===== src/rtl/rrat_nway.sv =====
// Retirement RAT: committed arch->phys map with N_WAY in-order commits per cycle.
// Optional superseded-PRN release outputs are built only with RRAT_FREE_OUT_EN.
module rrat_nway #(
    parameter int N_WAY     = 3,
    parameter int ARF_SIZE  = 32,
    parameter int PRF_SIZE  = 64,
    parameter int ZERO_REG  = 31,
    parameter int ARF_WIDTH = $clog2(ARF_SIZE),
    parameter int PRF_WIDTH = $clog2(PRF_SIZE),
    parameter int CNT_WIDTH = 32
) (
    input  logic                          clk,
    input  logic                          rst_n,
    input  logic [N_WAY-1:0]              commit_valid_i,
    input  logic [N_WAY*ARF_WIDTH-1:0]    commit_arn_i,
    input  logic [N_WAY*PRF_WIDTH-1:0]    commit_prn_i,
    output logic [N_WAY-1:0]              free_valid_o,
    output logic [N_WAY*PRF_WIDTH-1:0]    free_prn_o,
    output logic [CNT_WIDTH-1:0]          retired_cnt_o,
    output logic [ARF_SIZE*PRF_WIDTH-1:0] rrat_table_o
);

    localparam logic [ARF_WIDTH-1:0] ZERO_ARN = ARF_WIDTH'(ZERO_REG);

    logic [ARF_SIZE-1:0][PRF_WIDTH-1:0] table_q, table_d;
    logic [CNT_WIDTH-1:0]               retired_cnt_q, retired_cnt_d;
    logic [N_WAY-1:0][ARF_WIDTH-1:0]    arn;
    logic [N_WAY-1:0][PRF_WIDTH-1:0]    prn;
    logic [N_WAY-1:0]                   eff;

    assign arn = commit_arn_i;
    assign prn = commit_prn_i;

    always_comb begin
        eff = '0;
        for (int i = 0; i < N_WAY; i++) begin
            eff[i] = commit_valid_i[i] && (arn[i] != ZERO_ARN);
        end
    end

    // Ascending way order: the youngest same-ARN writer lands last and wins.
    always_comb begin
        table_d = table_q;
        for (int i = 0; i < N_WAY; i++) begin
            if (eff[i]) begin
                table_d[arn[i]] = prn[i];
            end
        end
        table_d[ZERO_REG] = PRF_WIDTH'(ZERO_REG);
    end

    always_comb begin
        retired_cnt_d = retired_cnt_q;
        for (int i = 0; i < N_WAY; i++) begin
            retired_cnt_d = retired_cnt_d + CNT_WIDTH'(commit_valid_i[i]);
        end
    end

    always_ff @(posedge clk) begin
        if (!rst_n) begin
            for (int a = 0; a < ARF_SIZE; a++) begin
                table_q[a] <= PRF_WIDTH'(a);
            end
            retired_cnt_q <= '0;
        end else begin
            table_q       <= table_d;
            retired_cnt_q <= retired_cnt_d;
        end
    end

    assign rrat_table_o  = table_q;
    assign retired_cnt_o = retired_cnt_q;

`ifdef RRAT_FREE_OUT_EN
    logic [N_WAY-1:0]                free_valid_q, free_valid_d;
    logic [N_WAY-1:0][PRF_WIDTH-1:0] free_prn_q, free_prn_d;

    // Nearest older same-ARN way shadows the pre-update table entry.
    always_comb begin
        free_valid_d = eff;
        free_prn_d   = '0;
        for (int i = 0; i < N_WAY; i++) begin
            if (eff[i]) begin
                free_prn_d[i] = table_q[arn[i]];
                for (int j = 0; j < i; j++) begin
                    if (eff[j] && (arn[j] == arn[i])) begin
                        free_prn_d[i] = prn[j];
                    end
                end
            end
        end
    end

    always_ff @(posedge clk) begin
        if (!rst_n) begin
            free_valid_q <= '0;
            free_prn_q   <= '0;
        end else begin
            free_valid_q <= free_valid_d;
            free_prn_q   <= free_prn_d;
        end
    end

    assign free_valid_o = free_valid_q;
    assign free_prn_o   = free_prn_q;
`else
    assign free_valid_o = '0;
    assign free_prn_o   = '0;
`endif

endmodule


===== config.mk =====
export PLATFORM = ihp-sg13g2
export DESIGN_NAME = rrat_nway
export DESIGN_NICKNAME = d
export VERILOG_FILES = /design/src/rtl/rrat_nway.sv
export SDC_FILE = /design/constraint.sdc
export NUM_CORES = 1
export LEC_CHECK = 0
export BUFFER_PORTS_ARGS = -buffer_cell sg13g2_buf_2
export CAP_MARGIN = 30
export CORE_ASPECT_RATIO = 1.75
export CORE_MARGIN = 30
export CORE_UTILIZATION = 52
export DETAILED_ROUTE_END_ITERATION = 8
export PLACE_DENSITY = 0.79
export SKIP_CTS_REPAIR_TIMING = 1
export SLEW_MARGIN = 30
export SYNTH_ARGS = -nofsm -noshare
export SYNTH_HDL_FRONTEND = slang
export SYNTH_SLANG_ARGS = --single-unit

===== constraint.sdc =====
create_clock -name clk -period 1.35 [get_ports clk]
set_input_delay 0.0675 -clock clk [delete_from_list [all_inputs] [get_ports clk]]
set_output_delay 0.0675 -clock clk [all_outputs]
set_load 0.1 [all_outputs]

===== ihp-sg13g2_excerpts/config.mk =====
# From ihp-sg13g2/config.mk (excerpt)
# The design's config.mk overrides what is set with ?=.
export DONT_USE_CELLS += \
sg13g2_lgcp_1 \
sg13g2_sighold \
sg13g2_slgcp_1 \
sg13g2_dfrbp_2
export MIN_ROUTING_LAYER    ?= Metal2
export MAX_ROUTING_LAYER    ?= Metal5

===== ihp-sg13g2_excerpts/tech.lef =====
# From ihp-sg13g2/lef/sg13g2_tech.lef (excerpt)
LAYER Metal2
  TYPE ROUTING ;
  DIRECTION VERTICAL ;
  PITCH 0.48 ;
  WIDTH 0.20 ;
END Metal2
LAYER Metal3
  TYPE ROUTING ;
  DIRECTION HORIZONTAL ;
  PITCH 0.42 ;
  WIDTH 0.20 ;
END Metal3
LAYER Metal4
  TYPE ROUTING ;
  DIRECTION VERTICAL ;
  PITCH 0.48 ;
  WIDTH 0.20 ;
END Metal4
LAYER Metal5
  TYPE ROUTING ;
  DIRECTION HORIZONTAL ;
  PITCH 0.42 ;
  WIDTH 0.20 ;
END Metal5
# From ihp-sg13g2/lef/sg13g2_stdcell.lef (excerpt)
SITE CoreSite
  CLASS CORE ;
  SIZE 0.48 BY 3.78 ;
END CoreSite

===== ihp-sg13g2_excerpts/setRC.tcl =====
# From ihp-sg13g2/setRC.tcl (excerpt)
# kohm/um and pF/um, for estimates until the routed wires are extracted.
set_layer_rc -layer Metal2 -resistance 2.53519E-03 -capacitance 1.69121E-04
set_layer_rc -layer Metal3 -resistance 1.54329E-03 -capacitance 1.82832E-04
set_layer_rc -layer Metal4 -resistance 6.31424E-04 -capacitance 1.66454E-04
set_layer_rc -layer Metal5 -resistance 6.84051E-04 -capacitance 8.57431E-05
set_wire_rc -signal -resistance 2.07259E-03 -capacitance 1.73072E-04
set_wire_rc -clock -resistance 2.48603E-03 -capacitance 1.44812E-04

===== ihp-sg13g2_excerpts/cells.lib =====
/* Parts of the Liberty data used for synthesis and timing (excerpt, values as in the source).
   Cells: for some kinds of gate, the type with the most total area after synthesis (run 1). It also
   covers part of the worst setup path after layout (run 1). Some of that path's arcs have their
   delay table, in full. Other cells, attributes and tables are omitted. */
/* ihp-sg13g2/lib/sg13g2_stdcell_typ_1p20V_25C.lib */
library (sg13g2_stdcell_typ_1p20V_25C) {
  delay_model : table_lookup;
  capacitive_load_unit (1,pf);
  leakage_power_unit : "1pW";
  time_unit : "1ns";
  voltage_unit : "1V";
  input_threshold_pct_fall : 50;
  input_threshold_pct_rise : 50;
  nom_temperature : 25;
  nom_voltage : 1.2;
  output_threshold_pct_fall : 50;
  output_threshold_pct_rise : 50;
  slew_lower_threshold_pct_fall : 20;
  slew_lower_threshold_pct_rise : 20;
  slew_upper_threshold_pct_fall : 80;
  slew_upper_threshold_pct_rise : 80;
  operating_conditions (sg13g2_stdcell_typ_1p20V_25C) {
    process : 1;
    temperature : 25;
    voltage : 1.2;
  }
  lu_table_template (TIMING_DELAY_7x7ds1) {
    variable_1 : input_net_transition;
    variable_2 : total_output_net_capacitance;
  }
  cell (sg13g2_a21oi_2) {
    area : 14.5152;
    pin (Y) {
      direction : "output";
      function : "!((A1*A2)+B1)";
      timing () {
        related_pin : "A2";
        timing_sense : negative_unate;
        timing_type : combinational;
        cell_rise (TIMING_DELAY_7x7ds1) {
          index_1 ("0.0186, 0.0966, 0.174, 0.3294, 0.6408, 1.263, 2.5074");
          index_2 ("0.001, 0.0468, 0.078, 0.1296, 0.216, 0.36, 0.6");
          values ( \
            "0.0509954, 0.185723, 0.276053, 0.425305, 0.674506, 1.09062, 1.78287", \
            "0.0785486, 0.218856, 0.309313, 0.458601, 0.708429, 1.12431, 1.81796", \
            "0.0945351, 0.246691, 0.338073, 0.487466, 0.737381, 1.15398, 1.84574", \
            "0.115043, 0.29586, 0.39299, 0.545452, 0.796008, 1.21197, 1.90491", \
            "0.139365, 0.374467, 0.487033, 0.653668, 0.913164, 1.33236, 2.02566", \
            "0.166534, 0.485578, 0.62723, 0.82579, 1.11708, 1.55978, 2.26214", \
            "0.203125, 0.633946, 0.824522, 1.08217, 1.43557, 1.9471, 2.70491" \
          );
        }
      }
    }
    pin (A1) {
      direction : "input";
      capacitance : 0.00581304;
    }
    pin (A2) {
      direction : "input";
      capacitance : 0.00608028;
    }
    pin (B1) {
      direction : "input";
      capacitance : 0.00564011;
    }
  }
  cell (sg13g2_a221oi_1) {
    area : 14.5152;
    cell_leakage_power : 157.856;
    pin (Y) {
      direction : "output";
      function : "!((A1*A2)+(B1*B2)+C1)";
    }
    pin (A1) {
      direction : "input";
      capacitance : 0.00296655;
    }
    pin (A2) {
      direction : "input";
      capacitance : 0.00300247;
    }
    pin (B1) {
      direction : "input";
      capacitance : 0.00292453;
    }
    pin (B2) {
      direction : "input";
      capacitance : 0.00302059;
    }
    pin (C1) {
      direction : "input";
      capacitance : 0.0028559;
    }
  }
  cell (sg13g2_buf_1) {
    area : 7.2576;
    cell_leakage_power : 110.317;
    pin (X) {
      direction : "output";
      function : "A";
    }
    pin (A) {
      direction : "input";
      capacitance : 0.00226339;
    }
  }
  cell (sg13g2_dfrbpq_1) {
    area : 48.9888;
    cell_leakage_power : 510.516;
    pin (Q) {
      direction : "output";
      function : "IQ";
    }
    pin (CLK) {
      direction : "input";
      capacitance : 0.00276968;
    }
    pin (D) {
      direction : "input";
      capacitance : 0.00141962;
    }
    pin (RESET_B) {
      direction : "input";
      capacitance : 0.00508666;
    }
    ff (IQ,IQN) {
      clear : "RESET_B'";
      clocked_on : "CLK";
      next_state : "D";
    }
  }
  cell (sg13g2_o21ai_1) {
    area : 9.072;
    cell_leakage_power : 126.64;
    pin (Y) {
      direction : "output";
      function : "!((A1+A2)*B1)";
    }
    pin (A1) {
      direction : "input";
      capacitance : 0.00337155;
    }
    pin (A2) {
      direction : "input";
      capacitance : 0.0033406;
    }
    pin (B1) {
      direction : "input";
      capacitance : 0.00320963;
    }
  }
  cell (sg13g2_or3_2) {
    area : 14.5152;
    pin (X) {
      direction : "output";
      function : "(A+B+C)";
      timing () {
        related_pin : "C";
        timing_sense : positive_unate;
        timing_type : combinational;
        cell_fall (TIMING_DELAY_7x7ds1) {
          index_1 ("0.0186, 0.0966, 0.174, 0.3294, 0.6408, 1.263, 2.5074");
          index_2 ("0.001, 0.0468, 0.078, 0.1296, 0.216, 0.36, 0.6");
          values ( \
            "0.14715, 0.238257, 0.279294, 0.340483, 0.438591, 0.598889, 0.86539", \
            "0.176926, 0.267841, 0.309214, 0.370601, 0.46869, 0.629068, 0.895195", \
            "0.204113, 0.29589, 0.336976, 0.398735, 0.496968, 0.657509, 0.925375", \
            "0.248011, 0.342316, 0.383738, 0.445965, 0.544819, 0.705832, 0.972236", \
            "0.312144, 0.412089, 0.45431, 0.516736, 0.615186, 0.776284, 1.04263", \
            "0.394661, 0.50913, 0.552469, 0.617019, 0.712587, 0.872706, 1.13856", \
            "0.506949, 0.639821, 0.688314, 0.752884, 0.856087, 1.0158, 1.28081" \
          );
        }
      }
    }
    pin (A) {
      direction : "input";
      capacitance : 0.00258569;
    }
    pin (B) {
      direction : "input";
      capacitance : 0.00252154;
    }
    pin (C) {
      direction : "input";
      capacitance : 0.00239671;
    }
  }
}

Use of the excerpt's cells after synthesis (run 1) --
Instances and area:
- dfrbpq_1 | count 218, total area 10679.6 µm²
- o21ai_1 | count 242, total area 2195.4 µm²
- a221oi_1 | count 143, total area 2075.7 µm²
- buf_1 | count 219, total area 1589.4 µm²
- or3_2 | count 1, total area 14.5 µm²
- other types (30) | count 1018, total area 9770.5 µm²
- all cells | count 1841, total area 26325.1 µm²

Cell delays on the worst setup path of the routed design (run 1) --
With extracted wires. A load is pins plus wire; the timer also models wire resistance, so a delay can differ from the table's value at that load.
Start of the path: path type register to register, launch clock arrival 0.2497 ns
Arc by arc:
- dfrbpq_2 | arc CLK -> Q, edges rise -> rise, input wire delay 0.0000 ns, input transition 0.0249 ns, fanout 4, load capacitance 0.0166 pF, cell delay 0.1947 ns
- nand4_1 | arc D -> Y, edges rise -> fall, input wire delay 0.0003 ns, input transition 0.0464 ns, fanout 3, load capacitance 0.0199 pF, cell delay 0.2428 ns
- nor4_2 | arc B -> Y, edges fall -> rise, input wire delay 0.0003 ns, input transition 0.2436 ns, fanout 2, load capacitance 0.0091 pF, cell delay 0.2094 ns
- nand4_1 | arc D -> Y, edges rise -> fall, input wire delay 0.0001 ns, input transition 0.1491 ns, fanout 1, load capacitance 0.0123 pF, cell delay 0.2138 ns
- buf_2 | arc A -> X, edges fall -> fall, input wire delay 0.0003 ns, input transition 0.1680 ns, fanout 6, load capacitance 0.0329 pF, cell delay 0.1640 ns
- buf_1 | arc A -> X, edges fall -> fall, input wire delay 0.0003 ns, input transition 0.0656 ns, fanout 1, load capacitance 0.0040 pF, cell delay 0.0800 ns
- or3_2 | arc C -> X, edges fall -> fall, input wire delay 0.0000 ns, input transition 0.0239 ns, fanout 1, load capacitance 0.0074 pF, cell delay 0.1619 ns
- a21oi_2 | arc A2 -> Y, edges fall -> rise, input wire delay 0.0001 ns, input transition 0.0472 ns, fanout 1, load capacitance 0.0026 pF, cell delay 0.0657 ns
At the end point: arrival time 1.5835 ns, data required time 1.4748 ns, slack -0.1086 ns

==> metrics, run 1 <==
status complete, but fails checks; failing checks negative setup slack; final WL 83.8 mm; switching share of power 22.9%; GP Congestion 0.585; Cell variety after synth 35; vias in the first global route 15200; Synth warnings 1; mapped cell area 0.0263 mm2; Pre-antenna DRT Iters 5; crit-path max FO 6; share of cells above drive strength 1 16.9%; R2R depth 7; total global-route track usage 13.1%; post-synthesis cell count 1841; synthesized flop and latch total 218; Initial Util 52.7%; Util after Layout 64.8%; IO Pins 283; DRC viols 0; leak pwr 1280 nW; Final HPWL DP 68.9 mm; clock network fraction of total power 33.6%; worst vdd ir 6.98 mV; max-fanout violation count 0; H-tree depth 2; average size of a mapped cell 14.3 um2; Final Worst Setup Slack -0.109 ns; worst hold path class primary input to flip-flop; CTS tree built; row count 78; Die Height 358 um; WS Path Type flip-flop to flip-flop; Fin. Hold Viols 0; initial antenna violation count 0; IO buf count 255; Rel. slew slack 83.0%; DR iter-0 viols 1723; share of the yosys chip area belonging to registers 40.6%; Seq pwr share 52.9%; # clock sinks 218; Critical Path End Type flip-flop; tap cells 0; Cells after DPL 2381; largest net degree at the start of global routing 9; CTS Buf Count 33; Non-Filler Instances 2422; first-pass GRT wire length 119 mm; Crit path arrival time 1.58 ns; via count 16500; die extent in x 230 um; area grow syn2layout 22.9%; DR WL/cell 34.6 um; PwrDens 516 mW/mm2; max-cap violations 0; later-pin clock latency in the skew report 0.25 ns; Clock Skew 0.00521 ns; antenna-violating nets left 0; Nets 2461; final slew viol count 0; Clock Pin Slew Worst Setup and Hold Paths 0.02 ns; NetSw 3.82 mW; Fmax 686 MHz; die area 0.0823 mm2; min cycle time layout 1.46 ns; Via density 6.83; crit start category flip-flop; RSZ-0062 raised after global routing true; Diodes inserted 0; Clock Path Buffers 3; Setup violations, final 5; Req. time, crit path 1.47 ns; core area 0.0500 mm2; crit share post-route 108%; worst slew pin tran 0.426 ns; Clock Tree Root buf_16; hold path depth 3; GRT Residual Overflow 0; internal power 12.9 mW; logic gate share of total power 13.6%
-- through the flow --
stage / setup slack, ns / hold slack (ns) / power, mW / area [um2] / TNS (ns)
detailed placement: -0.0640 / 0.292 / 11.1 / 30700 / -0.227
global route: -0.189 / 0.108 / 17.1 / 32400 / -0.894
CTS: -0.0732 / 0.0875 / 16.7 / 32300 / -0.277
finish: -0.109 / 0.121 / 16.7 / 32400 / -0.485
global placement: -0.0622 / 0.288 / 11.1 / 30700 / -0.212
floorplan: -0.167 / 0.263 / 10.5 / 28200 / -0.854
-- path summary, 6_finish.rpt --
check,to,from,slack (ns)
hold / removal,rrat_table_o[146]$_SDFF_PN0_,commit_prn_i[8],0.12
setup reg to reg,retired_cnt_o[27]$_SDFF_PN0_,retired_cnt_o[18]$_SDFF_PN0_,-0.11
setup / recovery,retired_cnt_o[27]$_SDFF_PN0_,retired_cnt_o[18]$_SDFF_PN0_,-0.11
hold reg to reg,rrat_table_o[111]$_SDFF_PN0_,rrat_table_o[111]$_SDFF_PN0_,0.30
-- state kept, by name (all words and copies together), names as in the netlist --
| register | cells |
|---|---|
| retired_cnt_o | 32 |
| rrat_table_o | 186 |
-- critical path: stages, from the launching register on --
cell	delay (ns)
dfrbpq_2	0.19
nand4_1	0.24
nor4_2	0.21
nand4_1	0.21
buf_2	0.16
buf_1	0.08
or3_2	0.16
a21oi_2	0.07
-- metal layers --
metal	vias up	global-route usage, %	wire, um
Metal5	-	0	291
Metal4	37	2.10	11200
Metal3	1314	20.1	36400
Metal2	7581	31.6	35900
Metal1	7614	-	-
-- power groups by stage --
stage	combinational (mW)	sequential (mW)	clock, mW
after floorplan	0.932	9.57	0
after global placement	2.19	8.88	0
after detailed placement	2.22	8.89	0
after CTS	2.23	8.82	5.63
after global routing	2.39	8.83	5.84
final	2.26	8.82	5.60
-- Yosys cell counts --
master      n  area share [%]
nor2_2      1           0.041
and4_1      1           0.055
tiehi       1           0.028
mux2_2      1           0.076
and3_1     21             1.0
nor3_2     26             1.6
nand2_1    49             1.4
o21ai_1   242             8.3
buf_2      92             3.2
nor2b_1    19            0.65
nand3_1   131             4.5
inv_1     102             2.1
nor3_1     65             2.2
nand3b_1   25             1.2
a22oi_1    50             2.1
a21o_1     43             2.1
a221oi_1  143             7.9
nand4_1    28             1.2
or3_1      23             1.1
nand2b_1   43             1.5
tielo       1           0.028
xnor2_1     8            0.44
buf_4       6            0.33
buf_1     219             6.0
or3_2       1           0.055
and2_1     36             1.2
a21oi_1    99             3.4
nor4_1     10            0.41
or4_1       1           0.055
dfrbpq_1  218              41
buf_8       6            0.54
mux2_1     21             1.4
nor4_2      3            0.25
nor2_1     94             2.6
or2_1      12            0.41
-- logic make-up (layout without fill, tap and decap cells) --
logic type	after synthesis	in the layout	synth area share, %
AOI/OAI and AO/OA	577	577	23.8
xor gates and xnor gates	8	8	0.441
buffers and inverters	425	763	12.2
DFF	218	218	40.6
muxes	22	22	1.52
other	2	245	0.0551
and+or+nand+nor	589	589	21.5
-- area by class of cell --
type	count	area [um2]
clock buffers	34	1540
repair buffers	627	5320
inverters	102	555
flip-flops and latches	218	10700
fillers	2582	17600
tie cells	245	1780
multi-input cells	1196	12400
-- layout by cell type, fill, tap and decap left out, types with 3 or more instances in the layout --
cell type	count
tielo	22
xnor2_1	8
inv_1	102
a22oi_1	50
tiehi	223
nor3_2	27
nand2_1	49
nor2_1	93
a21o_1	43
nand2b_1	43
or2_1	12
nand4_1	28
dfrbpq_1	196
dfrbpq_2	22
nand3_1	131
buf_2	296
nor4_1	10
nor2b_1	19
buf_4	12
buf_8	9
a21oi_1	97
buf_16	34
a221oi_1	143
mux2_1	21
buf_1	310
and2_1	36
nor3_1	64
nor4_2	3
o21ai_1	242
or3_1	23
nand3b_1	25
and3_1	21
No activity file was read; power rests on OpenSTA's default activity.
==> run 2: changes to the inputs <==
--- a/config.mk
+++ b/config.mk
@@ -9,9 +9,9 @@
 export CAP_MARGIN = 30
 export CORE_ASPECT_RATIO = 1.75
 export CORE_MARGIN = 30
-export CORE_UTILIZATION = 52
+export CORE_UTILIZATION = 45
 export DETAILED_ROUTE_END_ITERATION = 8
-export PLACE_DENSITY = 0.79
+export PLACE_DENSITY = 0.69
 export SKIP_CTS_REPAIR_TIMING = 1
 export SLEW_MARGIN = 30
 export SYNTH_ARGS = -nofsm -noshare
==> run 2 against run 1 <==
Die area increased by 12%. Largest cell class unchanged. The flow still finishes with violations (negative setup slack). Wire length rose by 1.0%. Worst setup slack better by 0.11 ns.
==> metrics, run 2 (same netlist as run 1, synthesis figures left out) <==
status complete, but fails checks; failing checks negative setup slack; min cycle time layout 1.35 ns (-0.108 ns); antenna-violating nets left 0 (unchanged); Fin. Hold Viols 0 (unchanged); Crit path arrival time 1.49 ns (-0.09 ns); later-pin clock latency in the skew report 0.26 ns (about the same); cell chain of the critical path nand4_1 -> buf_2 -> nor4_2 -> nand4_1 -> buf_4 -> nor4_2 -> mux2_2; Rel. slew slack 82.2% (-0.77 points); tap cells 0 (unchanged); CTS tree built; hold slack final 0.102 ns (-0.0191 ns); worst slew pin tran 0.445 ns (+0.0192 ns); GRT Residual Overflow 0 (unchanged); first-pass GRT wire length 120 mm (+0.21%); DR WL/cell 35.3 um (+1.9%); PwrDens 518 mW/mm2 (+0.42%); Clock Pin Slew Worst Setup and Hold Paths 0.03 ns (about the same); Clock Tree Root buf_16; RSZ-0062 raised after global routing true; commonest cells after routing, fill and taps aside buf_2 (300), buf_1 (280), o21ai_1 (242), tiehi (223), dfrbpq_1 (196); max reg flops 186 (unchanged); H-tree depth 2 (unchanged); Req. time, crit path 1.49 ns (+0.02 ns); crit start category flip-flop; IO Pins 283 (unchanged); via count 16200 (-2.3%); # clock sinks 218 (unchanged); Fmax 740 MHz (+8.0%); Clock Path Buffers 3 (unchanged); logic gate share of total power 13.4% (-0.2 points); worst vdd ir 27.0 mV (+290%); Cells after DPL 2361 (-0.84%); initial antenna violation count 0 (unchanged); Pre-antenna DRT Iters 5 (unchanged); Util after Layout 55.7% (-9.1 points); final slew viol count 0 (unchanged); crit share post-route 100% (-8.0 points); slowest stage delay, CP 0.21 ns (-0.03 ns); Diodes inserted 0 (unchanged); row count 84 (+7.7%); max-fanout violation count 0 (unchanged); Clock Skew 0.00478 ns (-0.000425 ns); switching share of power 23.0% (+0.095 points); DR WL Metal3 37.2 mm (+2.0%); final WL 84.6 mm (+1.0%); largest net degree at the start of global routing 9 (unchanged); WL Metal4 8.65 mm (-23%); GP Congestion 0.582 (-0.41%); DRC viols 0 (unchanged); area grow syn2layout 22.6%; CTS Buf Count 33 (unchanged); die extent in x 243 um (+5.5%); max-cap violations 0 (unchanged); Layout fillers 3335 (+29%); core area 0.0579 mm2 (+16%); vias in the first global route 15000 (-1.1%); clock network fraction of total power 33.7% (about the same); Multi-input gate area 0.0124 mm2 (about the same); Reg area 0.0107 mm2 (unchanged); slowest cell on the critical path dfrbpq_2; worst hold path class primary input to flip-flop; Seq pwr share 52.8% (about the same); WS Path Type flip-flop to flip-flop; wire length on Metal2 38.7 mm (+7.9%); share of cells above drive strength 1 17.3% (+0.40 points); internal power 12.9 mW (about the same); Setup violations, final 1 (-4); R2R depth 7 (unchanged); Initial Util 45.5% (-7.2 points); crit-path max FO 5 (-1); IO buf count 255 (unchanged); Nets 2439 (-0.89%); most common cell after layout, fill and taps aside buf_2; die area 0.0923 mm2 (+12%); leak pwr 1750 nW (+37%); Final Worst Setup Slack -0.000654 ns (+0.108 ns); Non-Filler Instances 2400 (-0.91%); Via density 6.73 (-1.4%); Critical Path End Type flip-flop; NetSw 3.84 mW (+0.54%); total global-route track usage 11.7% (-1.4 points); Final HPWL DP 70.1 mm (+1.7%); hold path depth 3 (unchanged); Die Height 380 um (+6.2%); DR iter-0 viols 1806 (+4.8%)
run 2: changes by cell type in the layout (fill, tap and decap cells not counted):
cell | previous run | this run
nor2_2 | 2 | 1
buf_8 | 9 | 13
a21oi_1 | 97 | 98
buf_2 | 296 | 300
nor2_1 | 93 | 94
a21oi_2 | 2 | 1
buf_1 | 310 | 280
run 2: worst max-delay path: cells and delay by family, from the launching register on:
family | cells | cell delay (ns)
flops | 1 | 0.21
buf+inv | 2 | 0.25
simple gates | 4 | 0.56
mux | 1 | 0.21
run 2: per-stage QoR:
stage / instance area [um2] / setup WS, ns / total power [mW] / TNS, ns
finish: 32300 / -0.000654 / 16.7 / -0.000654
global placement: 30700 / -0.0203 / 11.1 / -0.0713
floorplan: 28200 / -0.167 / 10.5 / -0.854
detailed placement: 30700 / -0.0790 / 11.1 / -0.340
CTS: 32200 / -0.00720 / 16.7 / -0.00720
global route: 32300 / -0.0781 / 17.1 / -0.177
run 2: area by class of cell:
| class | count | share of cell area, % |
|---|---|---|
| inverters | 102 | 1.72 |
| tie cells | 245 | 5.51 |
| clock buffers | 34 | 4.78 |
| repair buffers | 605 | 16.2 |
| flip-flops and latches | 218 | 33.2 |
| multi-input cells | 1196 | 38.5 |
run 2: worst paths after layout:
check	slack, ns	startpoint	end
max	-0.0007	retired_cnt_o[2]$_SDFF_PN0_	retired_cnt_o[31]$_SDFF_PN0_
min	0.10	commit_prn_i[2]	rrat_table_o[32]$_SDFF_PN1_
max reg2reg	-0.0007	retired_cnt_o[2]$_SDFF_PN0_	retired_cnt_o[31]$_SDFF_PN0_
min reg2reg	0.30	rrat_table_o[161]$_SDFF_PN0_	rrat_table_o[161]$_SDFF_PN0_
run 2: power by group through the flow:
stage	Combinational, mW	Sequential (mW)	Clock [mW]
finish	2.24	8.83	5.64
global route	2.37	8.84	5.86
CTS	2.21	8.83	5.65
detailed placement	2.20	8.89	0
global placement	2.18	8.89	0
floorplan	0.932	9.57	0
run 2: layer usage:
layer	GRT usage [%]	vias up	share of wire (%)
Metal2	28.9	7558	46
Metal1	-	7570	-
Metal5	0	-	0.12
Metal4	1.32	21	10
Metal3	17.9	1014	44
